### config.mk
export PLATFORM = ihp-sg13g2
export DESIGN_NAME = clock_phase_generator
export DESIGN_NICKNAME = d
export VERILOG_FILES = /design/src/rtl/clock_phase_generator.sv
export SDC_FILE = /design/constraint.sdc
export NUM_CORES = 1
export LEC_CHECK = 0
export ABC_CLOCK_PERIOD_IN_PS = 1100
export BUFFER_PORTS_ARGS = -buffer_cell sg13g2_buf_1
export CORE_AREA = 18 18 81 84
export DETAILED_ROUTE_END_ITERATION = 12
export DIE_AREA = 0 0 99 102
export GPL_ROUTABILITY_DRIVEN = 1
export HOLD_SLACK_MARGIN = 0.12
export REMOVE_ABC_BUFFERS = 1
export SLEW_MARGIN = 20
export SYNTH_ARGS = -nofsm -noshare
export SYNTH_HDL_FRONTEND = slang
export SYNTH_SLANG_ARGS = --single-unit
### constraint.sdc
create_clock -name CLK -period 1.1 [get_ports CLK]
set_clock_uncertainty 0.1 [all_clocks]
set_input_delay 0.165 -clock CLK [delete_from_list [all_inputs] [get_ports CLK]]
set_output_delay 0.165 -clock CLK [all_outputs]
set_load 0.01 [all_outputs]
### src/rtl/clock_phase_generator.sv
// clock_phase_generator
// Divides the master oscillator into the P/Q/R phase-pair flops that feed the
// W/X/Y/Z clock drivers. It also generates the driver enable (BOP) and the
// bit-time / computer-phase counters used for downstream timing decode.
//
//   state | meaning (P,Q,R)
//   ------+------------------------------------------------------------
//   ST_Z  | 0,0,0  reset state; the edge leaving Z is the bit-time boundary
//   ST_W  | 1,0,1  first quarter of a bit time (decode P & R)
//   ST_X  | 0,1,1  second quarter (decode ~P & Q)
//   ST_Y  | 1,1,0  third quarter (decode P & ~R)
//
// The state code is the (P,Q,R) triple itself, so every phase output comes
// straight from a flop. P toggles every edge and (R,Q) forms a 2-bit Johnson
// counter, so exactly one driver decode is true per state.
module clock_phase_generator #(
   parameter int BIT_TIMES      = 28,
   parameter int STARTUP_CYCLES = 16
) (
   input  logic       CLK,
   input  logic       RST_N,
   input  logic       HALT,
   output logic       CGPP,
   output logic       CGPPN,
   output logic       CGQP,
   output logic       CGQPN,
   output logic       CGRP,
   output logic       CGRPN,
   output logic       BOP,
   output logic [4:0] BT,
   output logic [1:0] PH,
   output logic       BTZ
);

   typedef enum logic [2:0] {
      ST_Z = 3'b000,
      ST_W = 3'b101,
      ST_X = 3'b011,
      ST_Y = 3'b110
   } phase_e;

   localparam logic [4:0] BT_LAST    = 5'(BIT_TIMES - 1);
   localparam logic [7:0] STARTUP_TH = 8'(STARTUP_CYCLES);

   phase_e      phase_q, phase_d;
   logic [7:0]  startup_q, startup_d;
   logic        bop_q, bop_d;
   logic [4:0]  bt_q, bt_d;
   logic [1:0]  ph_q, ph_d;
   logic        z_edge;

   // State register: phase flops, startup counter, driver enable and counters.
   always_ff @(posedge CLK or negedge RST_N) begin
      if (!RST_N) begin
         phase_q   <= ST_Z;
         startup_q <= 8'd0;
         bop_q     <= 1'b0;
         bt_q      <= 5'd0;
         ph_q      <= 2'd0;
      end else begin
         phase_q   <= phase_d;
         startup_q <= startup_d;
         bop_q     <= bop_d;
         bt_q      <= bt_d;
         ph_q      <= ph_d;
      end
   end

   // Next-state: free-running phase ring, saturating startup count, and the
   // BOP/BT/PH updates that happen only on the edge leaving Z.
   always_comb begin
      phase_d   = ST_Z;
      startup_d = startup_q;
      bop_d     = bop_q;
      bt_d      = bt_q;
      ph_d      = ph_q;
      z_edge    = (phase_q == ST_Z);

      case (phase_q)
         ST_Z:    phase_d = ST_W;
         ST_W:    phase_d = ST_X;
         ST_X:    phase_d = ST_Y;
         default: phase_d = ST_Z;
      endcase

      if (startup_q != 8'hFF) begin
         startup_d = startup_q + 8'd1;
      end

      if (z_edge) begin
         if (bop_q) begin
            // The bit time still advances on the halting edge, so BT names
            // the next bit time to execute while halted.
            if (bt_q == BT_LAST) begin
               bt_d = 5'd0;
               ph_d = ph_q + 2'd1;
            end else begin
               bt_d = bt_q + 5'd1;
            end
            if (HALT) begin
               bop_d = 1'b0;
            end
         end else if ((startup_q >= STARTUP_TH) && !HALT) begin
            bop_d = 1'b1;
         end
      end
   end

   assign CGPP  = phase_q[2];
   assign CGQP  = phase_q[1];
   assign CGRP  = phase_q[0];
   assign CGPPN = ~phase_q[2];
   assign CGQPN = ~phase_q[1];
   assign CGRPN = ~phase_q[0];
   assign BOP   = bop_q;
   assign BT    = bt_q;
   assign PH    = ph_q;
   assign BTZ   = bop_q & (bt_q == 5'd0);

endmodule
## Word level (Yosys, flattened, before mapping)

Index checks and enable logic that the tools add are counted.

- Add/subtract/negate cells: 3
- Multipliers: 0
- Divide/modulo/power cells: 0
- $lt $le $gt $ge: 1
- Equality and inequality tests: 4
- Shifts and indexed selects: 0
- Muxes and demuxes: 5
- Bitwise operators: 4
- Reductions and logical operators: 6

Operators with widths:

| kind | count |
|---|---|
| case mux 3 bit (3 select lines) | 1 |
| adder 8 x 1 -> 8 bit, second input constant | 1 |
| greater-or-equal comparator 8 x 5 -> 1 bit, second input constant | 1 |
| != test 8 bit, second input constant | 1 |
| adder 5 x 1 -> 5 bit, second input constant | 1 |
| equality test 5 bit, second input constant | 1 |
| logical NOT 5 bit | 1 |
| two-way mux 5 bit | 1 |
| equality test 3 x 2 -> 1 bit, second input constant | 1 |
| equality test 3 bit, second input constant | 1 |
| logical NOT 3 bit | 1 |
| two-way mux 1 bit | 3 |
| NOT 1 bit | 3 |
| AND reduction 3 bit | 1 |
| adder 2 x 1 -> 2 bit, second input constant | 1 |
| AND reduction 2 bit | 1 |
| bitwise AND 1 bit | 1 |
| logical AND 1 bit | 1 |
| logical NOT 1 bit | 1 |

- Bits in registers: 19
- Latch bits: 0
- Bits in writable memories: 0
- Memory bits (read-only): 0
- Bits of input ports: 3
- Output and inout port bits: 15
- Memories: 0

## Longest topological paths before layout

Gate-level depths: netlist of run 1.

- Word-level depth: 4
- Depth in mapped cells: 4

## Worst setup path after synthesis of run 1

No wires, ideal clock.

- Kind: reg2reg
- Start point: register phase_q[2]
- End point: register ph_q[1] (netlist: PH[1])
- Arrival: 0.729 ns
- Path slack: 0.148 ns
- Cell stages (with the launch flop): 5
- Cells stage by stage: dfrbpq_1 or3_1 buf_4 nor4_2 xor2_1

- Cells in the longest elaborated chain, start to end: 2

RTL lines:

| element | RTL line | RTL |
|---|---|---|
| start: declaration | 45 | `phase_e phase_q, phase_d;` |
| start signal: assignment | 61 | `phase_q <= phase_d;` |
| logical NOT 3 bit | 77 | `z_edge = (phase_q == ST_Z);` |
| AND reduction 3 bit (no source line) | n/a |  |
| end signal: assignment | 65 | `ph_q <= ph_d;` |
| end: declaration | 49 | `logic [1:0] ph_q, ph_d;` |

Every way passes these cells.
A chain may end at the register's enable or synchronous reset.

## Worst setup path in the final report of run 1

- Start point: register bop_q (netlist: BOP)
- End point: output BTZ

- Cells in the longest elaborated chain, start to end: 1

RTL lines:

| element | RTL line | RTL |
|---|---|---|
| start: declaration | 47 | `logic bop_q, bop_d;` |
| start signal: assignment | 63 | `bop_q <= bop_d;` |
| bitwise AND 1 bit | 118 | `assign BTZ = bop_q & (bt_q == 5'd0);` |
| end: declaration | 32 | `output logic BTZ` |

Every way passes these cells.

==> impl_metrics.csv, run 1 <==
group,metric,value,unit
logic_synthesis,yosys_register_bits,19,
sta,slew_headroom,0.9014,
floorplan,num_io_pins,18,
placed_design,numPortBuffers,17,
pwr,p_per_area,797.4,nW/um^2
sta,period_minus_slack,1.055,ns
sta,rsz0062_at_grt,"true",
pwr,vdd_drop_max,0.003095,V
setup_path,critical_path.slowest_cell,"dfrbpq_2",
setup_path,worst_ep_required_time,0.83,ns
placed_design,hpwl,1970,microns
floorplan,die_area,10100,sq um
grt,grt_util_all_layers,0.04088,
drt,detail_route.wl_per_cell,21.69,microns
hold_path,hp-class,"flop to flop",
clock_tree,clkTransAtPathRegs,0.06,ns
pwr,p_leak,135.9,nW
finish,finalNetCount,123,
floorplan,coreArea,4010,sq um
drt,viasPerCell,5.622,
floorplan,fp-row-count,17,
sta,fmax,947.8,MHz
drt,drt_wl_total,2581,microns
finish,syn_to_final_growth,17.00,%
placed_design,dp_slack,0.1072,ns
setup_path,crit_arrival,0.79,ns
setup_path,crit_path_end_kind,"output pin",
setup_path,critPathBufInv,2,
logic_synthesis,ys_warn_count,1,
logic_synthesis,synth_xor_area_frac,0.06222,
setup_path,crit_type,"flop to output pin",
drt,dr.pass1.iters,4,
floorplan,die-width,99,microns
drt,vias,669,
finish,antenna_cells,0,
grt,grt_pass1_vias,731,
sta,setup_slack,0.04494,ns
placed_design,routabilityCongestion,0.4525,
logic_synthesis,synthDistinctLibCells,25,
clock_tree,tritoncts,"done",
logic_synthesis,synth_comb_area_leader,"simple AND/OR/NAND/NOR gates",
sta,hold_viol_final,0,
setup_path,setup.worst_path.start_class,"flop",
drt,drc,0,
sta,setup-tns-final,0,ns
setup_path,cpLargestDelayFamily,"flip-flops",
setup_path,critPathMaxFanout,4,
pwr,power.total,0.001524,W
sta,setup_viol,0,
floorplan,tap_cells,0,
logic_synthesis,yosysSeqAreaShare,0.5700,
grt,antenna_found_initial,0,
outcome,outcome,"complete, no violations",
sta,maxSlewViolCount,0,
logic_synthesis,syn_area,1633,sq um
grt,overflow,0,
clock_tree,cts.sinks,19,
clock_tree,cts_buffers,5,
drt,ant_nets,0,
logic_synthesis,muxShareOfSynthArea,0.04444,
logic_synthesis,synth-simple-area-share,0.2200,
logic_synthesis,synthCells,84,
setup_path,worstPathCellList,"buf_1, nand2b_1, nor4_2, buf_2",
grt,grt_start_max_net_pins,9,
grt,grt_pass1_wl,4478,microns
logic_synthesis,synth_compound_area_frac,0.06000,
setup_path,crit_path_max_incr_delay,0.21,ns
placed_design,dpl_cell_area,1791,sq um
sta,drv_fanout,0,
floorplan,die_height,102,microns
clock_tree,h-tree-depth,2,
clock_tree,cts-root-buf,"buf_2",
finish,fillers,251,
drt,drtIter0Drc,51,
flow_run,cap_violations,0,
sta,finalCritPeriodShare,0.9591,
sta,worst_pin_slew,0.2473,ns
clock_tree,clockBufferDepth,2,
logic_synthesis,syn_area_per_cell,19.44,sq um
floorplan,start_util,0.4072,
finish,drive_gt1_frac,0.08403,
finish,design_area,1911,sq um
clock_tree,clk_latency,0.19,ns
-- cell families after synthesis --
logic type,after synthesis
AOI/OAI and AO/OA,10
xor gates and xnor gates,7
buffers and inverters,8
DFF,19
muxes,4
and+or+nand+nor,36
-- area by class of cell --
cell class / count / area (sq um) / area share
clock buffers: 5 / 45.36 / 0.02374
clock inverters: 1 / 5.443 / 0.002849
inverters: 6 / 32.66 / 0.01709
multi-input cells: 57 / 649.6 / 0.3400
flip-flops and latches: 19 / 932.6 / 0.4881
repair buffers: 31 / 244.9 / 0.1282
-- sequential cells by signal (all words and copies together), names as in the netlist --
signal     cells
phase_q        3
BOP            1
PH             2
BT             5
startup_q      8
-- where the power goes --
group	internal, W	switching (W)
clock	0.0000930	0.000140
sequential	0.00102	0.0000485
combinational	0.000104	0.000123
-- cell usage in the layout (no fill, tap or decap), types with 2 or more instances in the layout --
master,n
buf_1,28
dfrbpq_1,18
inv_1,7
nor2_1,7
a21oi_1,6
buf_2,6
nand2b_1,5
xnor2_1,4
nand2_1,4
mux2_1,4
xor2_1,3
and4_1,3
nand3_1,3
nor4_2,2
and2_1,2
nor4_1,2
a21o_1,2
o21ai_1,2
dlygate4sd3_1,2
-- per-layer routing --
layer,wire (microns),up-vias,share of wire,global-route usage
Metal5,0,-,0,0
Metal2,1434,289,0.56,0.1072
Metal1,-,374,-,-
Metal3,1097,6,0.43,0.06094
Metal4,48,0,0.019,0
-- cell usage after synthesis (all sizes together) --
library cell | n | share of area
a21o | 2 | 0.016
a21oi | 6 | 0.033
and2 | 2 | 0.011
and3 | 1 | 0.0078
and4 | 3 | 0.027
buf | 2 | 0.023
dfrbpq | 19 | 0.57
inv | 6 | 0.020
mux2 | 4 | 0.044
nand2 | 4 | 0.018
nand2b | 5 | 0.028
nand3 | 3 | 0.017
nand3b | 1 | 0.0078
nand4 | 1 | 0.0067
nor2 | 7 | 0.031
nor3 | 2 | 0.011
nor4 | 4 | 0.033
o21ai | 2 | 0.011
or2 | 1 | 0.0056
or3 | 1 | 0.0078
or4 | 1 | 0.0089
xnor2 | 4 | 0.036
xor2 | 3 | 0.027
-- through the flow --
stage | std cells | utilization | hold slack (ns)
after floorplan | 82 | - | 0.1373
after global placement | 109 | 0.4466 | 0.1647
after detailed placement | 109 | 0.4466 | 0.1696
after CTS | 116 | 0.4692 | 0.1891
after global routing | 119 | 0.4765 | 0.2066
final | 119 | 0.4765 | 0.1856
-- timing repair --
action	in CTS	in global routing
setup endpoints to repair	1	2
cloned	0	0
endpoints found under the hold margin	2	0
hold buffers	2	0
setup buffers	0	3
gates resized for setup	3	1
-- final timing paths --
| check | start | to | slack, ns | cells past startpoint |
|---|---|---|---|---|
| worst max-delay path | BOP | BTZ | 0.04 | 4 |
| min in group asynchronous | RST_N | phase_q[2] | 0.45 | 2 |
| worst min-delay path | PH[1] | PH[1] | 0.19 | 1 |
| worst max register to register | BOP | PH[1] | 0.07 | 4 |
| worst min register to register | PH[1] | PH[1] | 0.19 | 1 |
| max in group asynchronous | RST_N | BT[1] | 0.16 | 3 |
Power figures use the tool's default switching activity.
==> run 2: changes to the inputs <==
--- a/config.mk
+++ b/config.mk
@@ -6,7 +6,7 @@
 export NUM_CORES = 1
 export LEC_CHECK = 0
 export ABC_CLOCK_PERIOD_IN_PS = 1100
-export BUFFER_PORTS_ARGS = -buffer_cell sg13g2_buf_1
+export BUFFER_PORTS_ARGS = -buffer_cell sg13g2_buf_4
 export CORE_AREA = 18 18 81 84
 export DETAILED_ROUTE_END_ITERATION = 12
 export DIE_AREA = 0 0 99 102
==> impl_metrics.csv, run 2 (synthesized netlist as in run 1, its figures left out) <==
group,metric,value,unit
setup_path,worstPathCellList,"buf_2, nor4_2, buf_4",
grt,overflow,0,
sta,period_minus_slack,1.021,ns
finish,stdcell_count,126,
clock_tree,clkTransAtPathRegs,0.06,ns
drt,metal2Wirelength,1537,microns
placed_design,dp.cells,109,
pwr,p_per_area,791.2,nW/um^2
clock_tree,cts_buffers,5,
drt,wl_metal3,1154,microns
setup_path,crit_arrival,0.76,ns
sta,drv_fanout,0,
setup_path,critPathMaxFanout,5,
clock_tree,cts-root-buf,"buf_2",
setup_path,crit_path_max_incr_delay,0.20,ns
sta,setup_viol,0,
floorplan,die_area,10100,sq um
setup_path,critical_path.slowest_cell,"dfrbpq_1",
finish,drive_gt1_frac,0.2302,
grt,grt_start_max_net_pins,8,
finish,syn_to_final_growth,27.56,%
sta,finalCritPeriodShare,0.9281,
drt,drt_wl_total,2747,microns
floorplan,fp-row-count,17,
sta,fmax,979.5,MHz
placed_design,routabilityCongestion,0.4523,
placed_design,numPortBuffers,17,
setup_path,setup.worst_path.start_class,"flop",
outcome,outcome,"complete, no violations",
grt,grt_util_all_layers,0.04141,
finish,seq_area,936.2,sq um
floorplan,tap_cells,0,
setup_path,worst_ep_required_time,0.83,ns
placed_design,hpwl,2057,microns
sta,maxSlewViolCount,0,
setup_path,reg2reg_from,"BT[1]",
sta,worst_pin_slew,0.1957,ns
drt,vias,704,
setup_path,startpoint,"BT[3]",
setup_path,crit_type,"flop to output pin",
drt,viasPerCell,5.587,
sta,rsz0062_at_grt,"false",
drt,ant_nets,0,
drt,detail_route.wl_per_cell,21.80,microns
grt,grt_pass1_wl,4363,microns
finish,final_util,0.5195,
finish,top_register,"startup_q",
floorplan,start_util,0.4072,
hold_path,hp-class,"flop to flop",
floorplan,die-width,99,microns
drt,dr.pass1.iters,4,
floorplan,num_io_pins,18,
drt,drc,0,
drt,wl_metal4,52,microns
floorplan,die_height,102,microns
hold_path,worstHoldStart,"PH[1]",
sta,hold_viol_final,0,
finish,antenna_cells,0,
finish,finalNetCount,130,
sta,slew_headroom,0.9220,
pwr,p_leak,132.5,nW
clock_tree,cts.sinks,19,
pwr,vdd_drop_max,0.007354,V
setup_path,crit_path_end_kind,"output pin",
clock_tree,clk_latency,0.19,ns
finish,fillers,224,
sta,setup-tns-final,0,ns
flow_run,cap_violations,0,
clock_tree,clockBufferDepth,2,
floorplan,coreArea,4010,sq um
finish,mostFrequentLayoutCells,"17 x buf_4, 17 x buf_1, 16 x dfrbpq_1",
finish,largest_register_ffs,8,
finish,multiInputGateArea,642.3,sq um
drt,drtIter0Drc,19,
clock_tree,tritoncts,"done",
grt,antenna_found_initial,0,
clock_tree,h-tree-depth,2,
grt,grt_pass1_vias,651,
==> run 2: changes by cell type in the layout (fill, tap and decap cells not counted) <==
cell | previous run | this run
buf_1 | 28 | 17
dfrbpq_1 | 18 | 16
buf_4 | 0 | 17
nor3_1 | 1 | 2
buf_2 | 6 | 7
nor3_2 | 1 | 0
dfrbpq_2 | 1 | 3
==> run 2: per-stage QoR <==
stage / worst slack [ns] / hold slack, ns / cell area (sq um) / power [W]
6_report: 0.07906 / 0.1829 / 2083 / 0.001648
5_1_grt: 0.007375 / 0.2104 / 2083 / 0.001729
4_1_cts: 0.02499 / 0.1883 / 2003 / 0.001602
3_5_place_dp: 0.1212 / 0.1695 / 1914 / 0.001348
3_3_place_gp: 0.1486 / 0.1718 / 1914 / 0.001348
2_1_floorplan: 0.1551 / 0.1373 / 1595 / 0.001183
==> run 2: where the power goes <==
part / total, W / switching, W / internal (W)
Clock: 0.000243 / 0.000150 / 0.0000932
Combinational: 0.000332 / 0.000139 / 0.000193
Sequential: 0.00107 / 0.0000535 / 0.00102
Total: 0.00165 / 0.000343 / 0.00131
==> run 2: timing repair <==
item	CTS	global route
hold endpoints to repair	5	0
endpoints found under the setup margin	1	3
setup buffers	0	10
pin swaps	0	2
hold buffers	2	0
gates resized for setup	2	3
==> run 2: worst paths after layout <==
kind                       slack (ns)  cells past startpoint           end
max reg2reg                      0.11                      4         PH[0]
min reg2reg                      0.18                      1         PH[1]
max in group asynchronous        0.19                      3  startup_q[1]
min                              0.18                      1         PH[1]
max                              0.08                      3           BTZ
min in group asynchronous        0.44                      2         BT[1]
==> run 2: cell type report <==
class | count | area share
Inverter | 6 | 0.01568
Timing Repair Buffer | 38 | 0.2021
Sequential cell | 19 | 0.4495
Multi-Input combinational cell | 57 | 0.3084
Clock inverter | 1 | 0.002613
Clock buffer | 5 | 0.02178
==> run 2: critical path, delay by kind of cell (launching register included) <==
| family | cells | cell delay, ns |
|---|---|---|
| AND/OR/NAND/NOR | 1 | 0.14 |
| buffers and inverters | 2 | 0.22 |
| flip-flops | 1 | 0.20 |
==> run 2: per-layer routing <==
metal | global-route usage | part of all wire
Metal5 | 0 | 0.00073
Metal4 | 0 | 0.019
Metal2 | 0.1114 | 0.56
Metal3 | 0.05946 | 0.42
==> run 3: changes to the inputs <==
--- a/config.mk
+++ b/config.mk
@@ -12,7 +12,6 @@
 export DIE_AREA = 0 0 99 102
 export GPL_ROUTABILITY_DRIVEN = 1
 export HOLD_SLACK_MARGIN = 0.12
-export REMOVE_ABC_BUFFERS = 1
 export SLEW_MARGIN = 20
 export SYNTH_ARGS = -nofsm -noshare
 export SYNTH_HDL_FRONTEND = slang
==> impl_metrics.csv, run 3 (synthesized netlist as in run 1, its figures left out) <==
group,metric,value,unit
drt,metal2Wirelength,1410,microns
setup_path,worst_ep_required_time,0.83,ns
floorplan,start_util,0.4072,
drt,wl_metal3,1065,microns
logic_synthesis,syn-num-nets,87,
sta,maxSlewViolCount,0,
grt,antenna_found_initial,0,
floorplan,fp-row-count,17,
setup_path,critical_path.slowest_cell,"dfrbpq_2",
drt,viasPerCell,5.581,
flow_run,cap_violations,0,
sta,rsz0062_at_grt,"false",
floorplan,num_io_pins,18,
sta,period_minus_slack,1.015,ns
clock_tree,clockBufferDepth,2,
sta,setup-tns-final,0,ns
pwr,p_per_area,787.0,nW/um^2
setup_path,critPathMaxFanout,6,
setup_path,crit_arrival,0.75,ns
setup_path,setup.worst_path.start_class,"flop",
clock_tree,cts.sinks,19,
floorplan,coreArea,4010,sq um
sta,hold_ws,0.1859,ns
drt,dr.pass1.iters,4,
drt,wl_metal4,47,microns
drt,drtIter0Drc,14,
floorplan,die_area,10100,sq um
setup_path,worstPathCellList,"or2_1, nor4_2, buf_4",
drt,detail_route.wl_per_cell,21.56,microns
sta,finalCritPeriodShare,0.9227,
grt,grt_pass1_vias,684,
sta,drv_fanout,0,
sta,slew_headroom,0.9419,
placed_design,routabilityCongestion,0.4544,
pwr,p_leak,134.4,nW
finish,drive_gt1_frac,0.2393,
finish,mostFrequentLayoutCells,"18 x buf_4, 16 x dfrbpq_1, 9 x buf_1",
floorplan,tap_cells,0,
drt,drc,0,
floorplan,die_height,102,microns
floorplan,die-width,99,microns
clock_tree,clkTransAtPathRegs,0.05,ns
clock_tree,tritoncts,"done",
placed_design,hpwl,1957,microns
placed_design,numPortBuffers,17,
finish,finalNetCount,121,
drt,drt_wl_total,2523,microns
setup_path,cpLargestDelayFamily,"flip-flops",
finish,layout_commonest_cell,"buf_4",
grt,grt_util_all_layers,0.04099,
sta,hold_viol_final,0,
sta,setup_viol,0,
finish,largest_register_ffs,8,
setup_path,critPathBufInv,1,
pwr,vdd_drop_max,0.005360,V
drt,vias,653,
grt,grt_pass1_wl,4305,microns
drt,ant_nets,0,
hold_path,hp-class,"flop to flop",
finish,syn_to_final_growth,23.78,%
clock_tree,h-tree-depth,2,
outcome,outcome,"complete, no violations",
clock_tree,cts_buffers,5,
sta,fmax,985.3,MHz
sta,worst_pin_slew,0.1456,ns
clock_tree,cts-root-buf,"buf_2",
finish,antenna_cells,0,
finish,top_register,"startup_q",
setup_path,crit_path_max_incr_delay,0.22,ns
grt,overflow,0,
setup_path,crit_type,"flop to output pin",
clock_tree,clk_latency,0.19,ns
setup_path,crit_path_end_kind,"output pin",
grt,grt_start_max_net_pins,9,
run 3: path summary, 6_finish.rpt:
kind	start	end	slack (ns)	cells past startpoint
min in group asynchronous	RST_N	BOP	0.46	2
worst min-delay path	PH[1]	PH[1]	0.19	1
worst min register to register	PH[1]	PH[1]	0.19	1
max in group asynchronous	RST_N	PH[1]	0.23	3
worst max register to register	BT[3]	PH[1]	0.11	4
worst max-delay path	BT[4]	BTZ	0.09	3
run 3: what timing repair did:
item                       4_1_cts  5_1_grt
gates resized for setup          2        2
setup buffers                    0        2
pin swaps                        0        1
hold buffers                     2        0
hold endpoints to repair         6        0
setup endpoints to repair        1        4
run 3: power by group:
part | total [W] | switching (W) | internal, W
clock network | 0.000237 | 0.000143 | 0.0000930
logic | 0.000270 | 0.000110 | 0.000160
registers | 0.00108 | 0.0000637 | 0.00102
run 3: metrics by stage:
step | total power (W) | instances | instance area, sq um | util | setup slack, ns
after floorplan | 0.001183 | 84 | 1633 | - | 0.1475
after global placement | 0.001348 | 109 | 1914 | 0.4774 | 0.1498
after detailed placement | 0.001348 | 109 | 1914 | 0.4774 | 0.09832
after CTS | 0.001596 | 116 | 2003 | 0.4995 | 0.03806
after global routing | 0.001673 | 117 | 2021 | 0.5041 | 0.001214
final | 0.001591 | 117 | 2021 | 0.5041 | 0.08505
run 3: routing by layer:
layer	track usage	up-vias	share of wire
Metal2	0.1081	273	0.56
Metal4	0.0009403	0	0.019
Metal5	0	-	0
Metal3	0.05983	9	0.42
Metal1	-	371	-
run 3: layout make-up:
type,instances,area [sq um]
clock buffers,5,45.36
inverters,6,32.66
multi-input cells,57,642.3
fillers,234,1989
clock inverters,1,5.443
repair buffers,29,359.3
flip-flops and latches,19,936.2
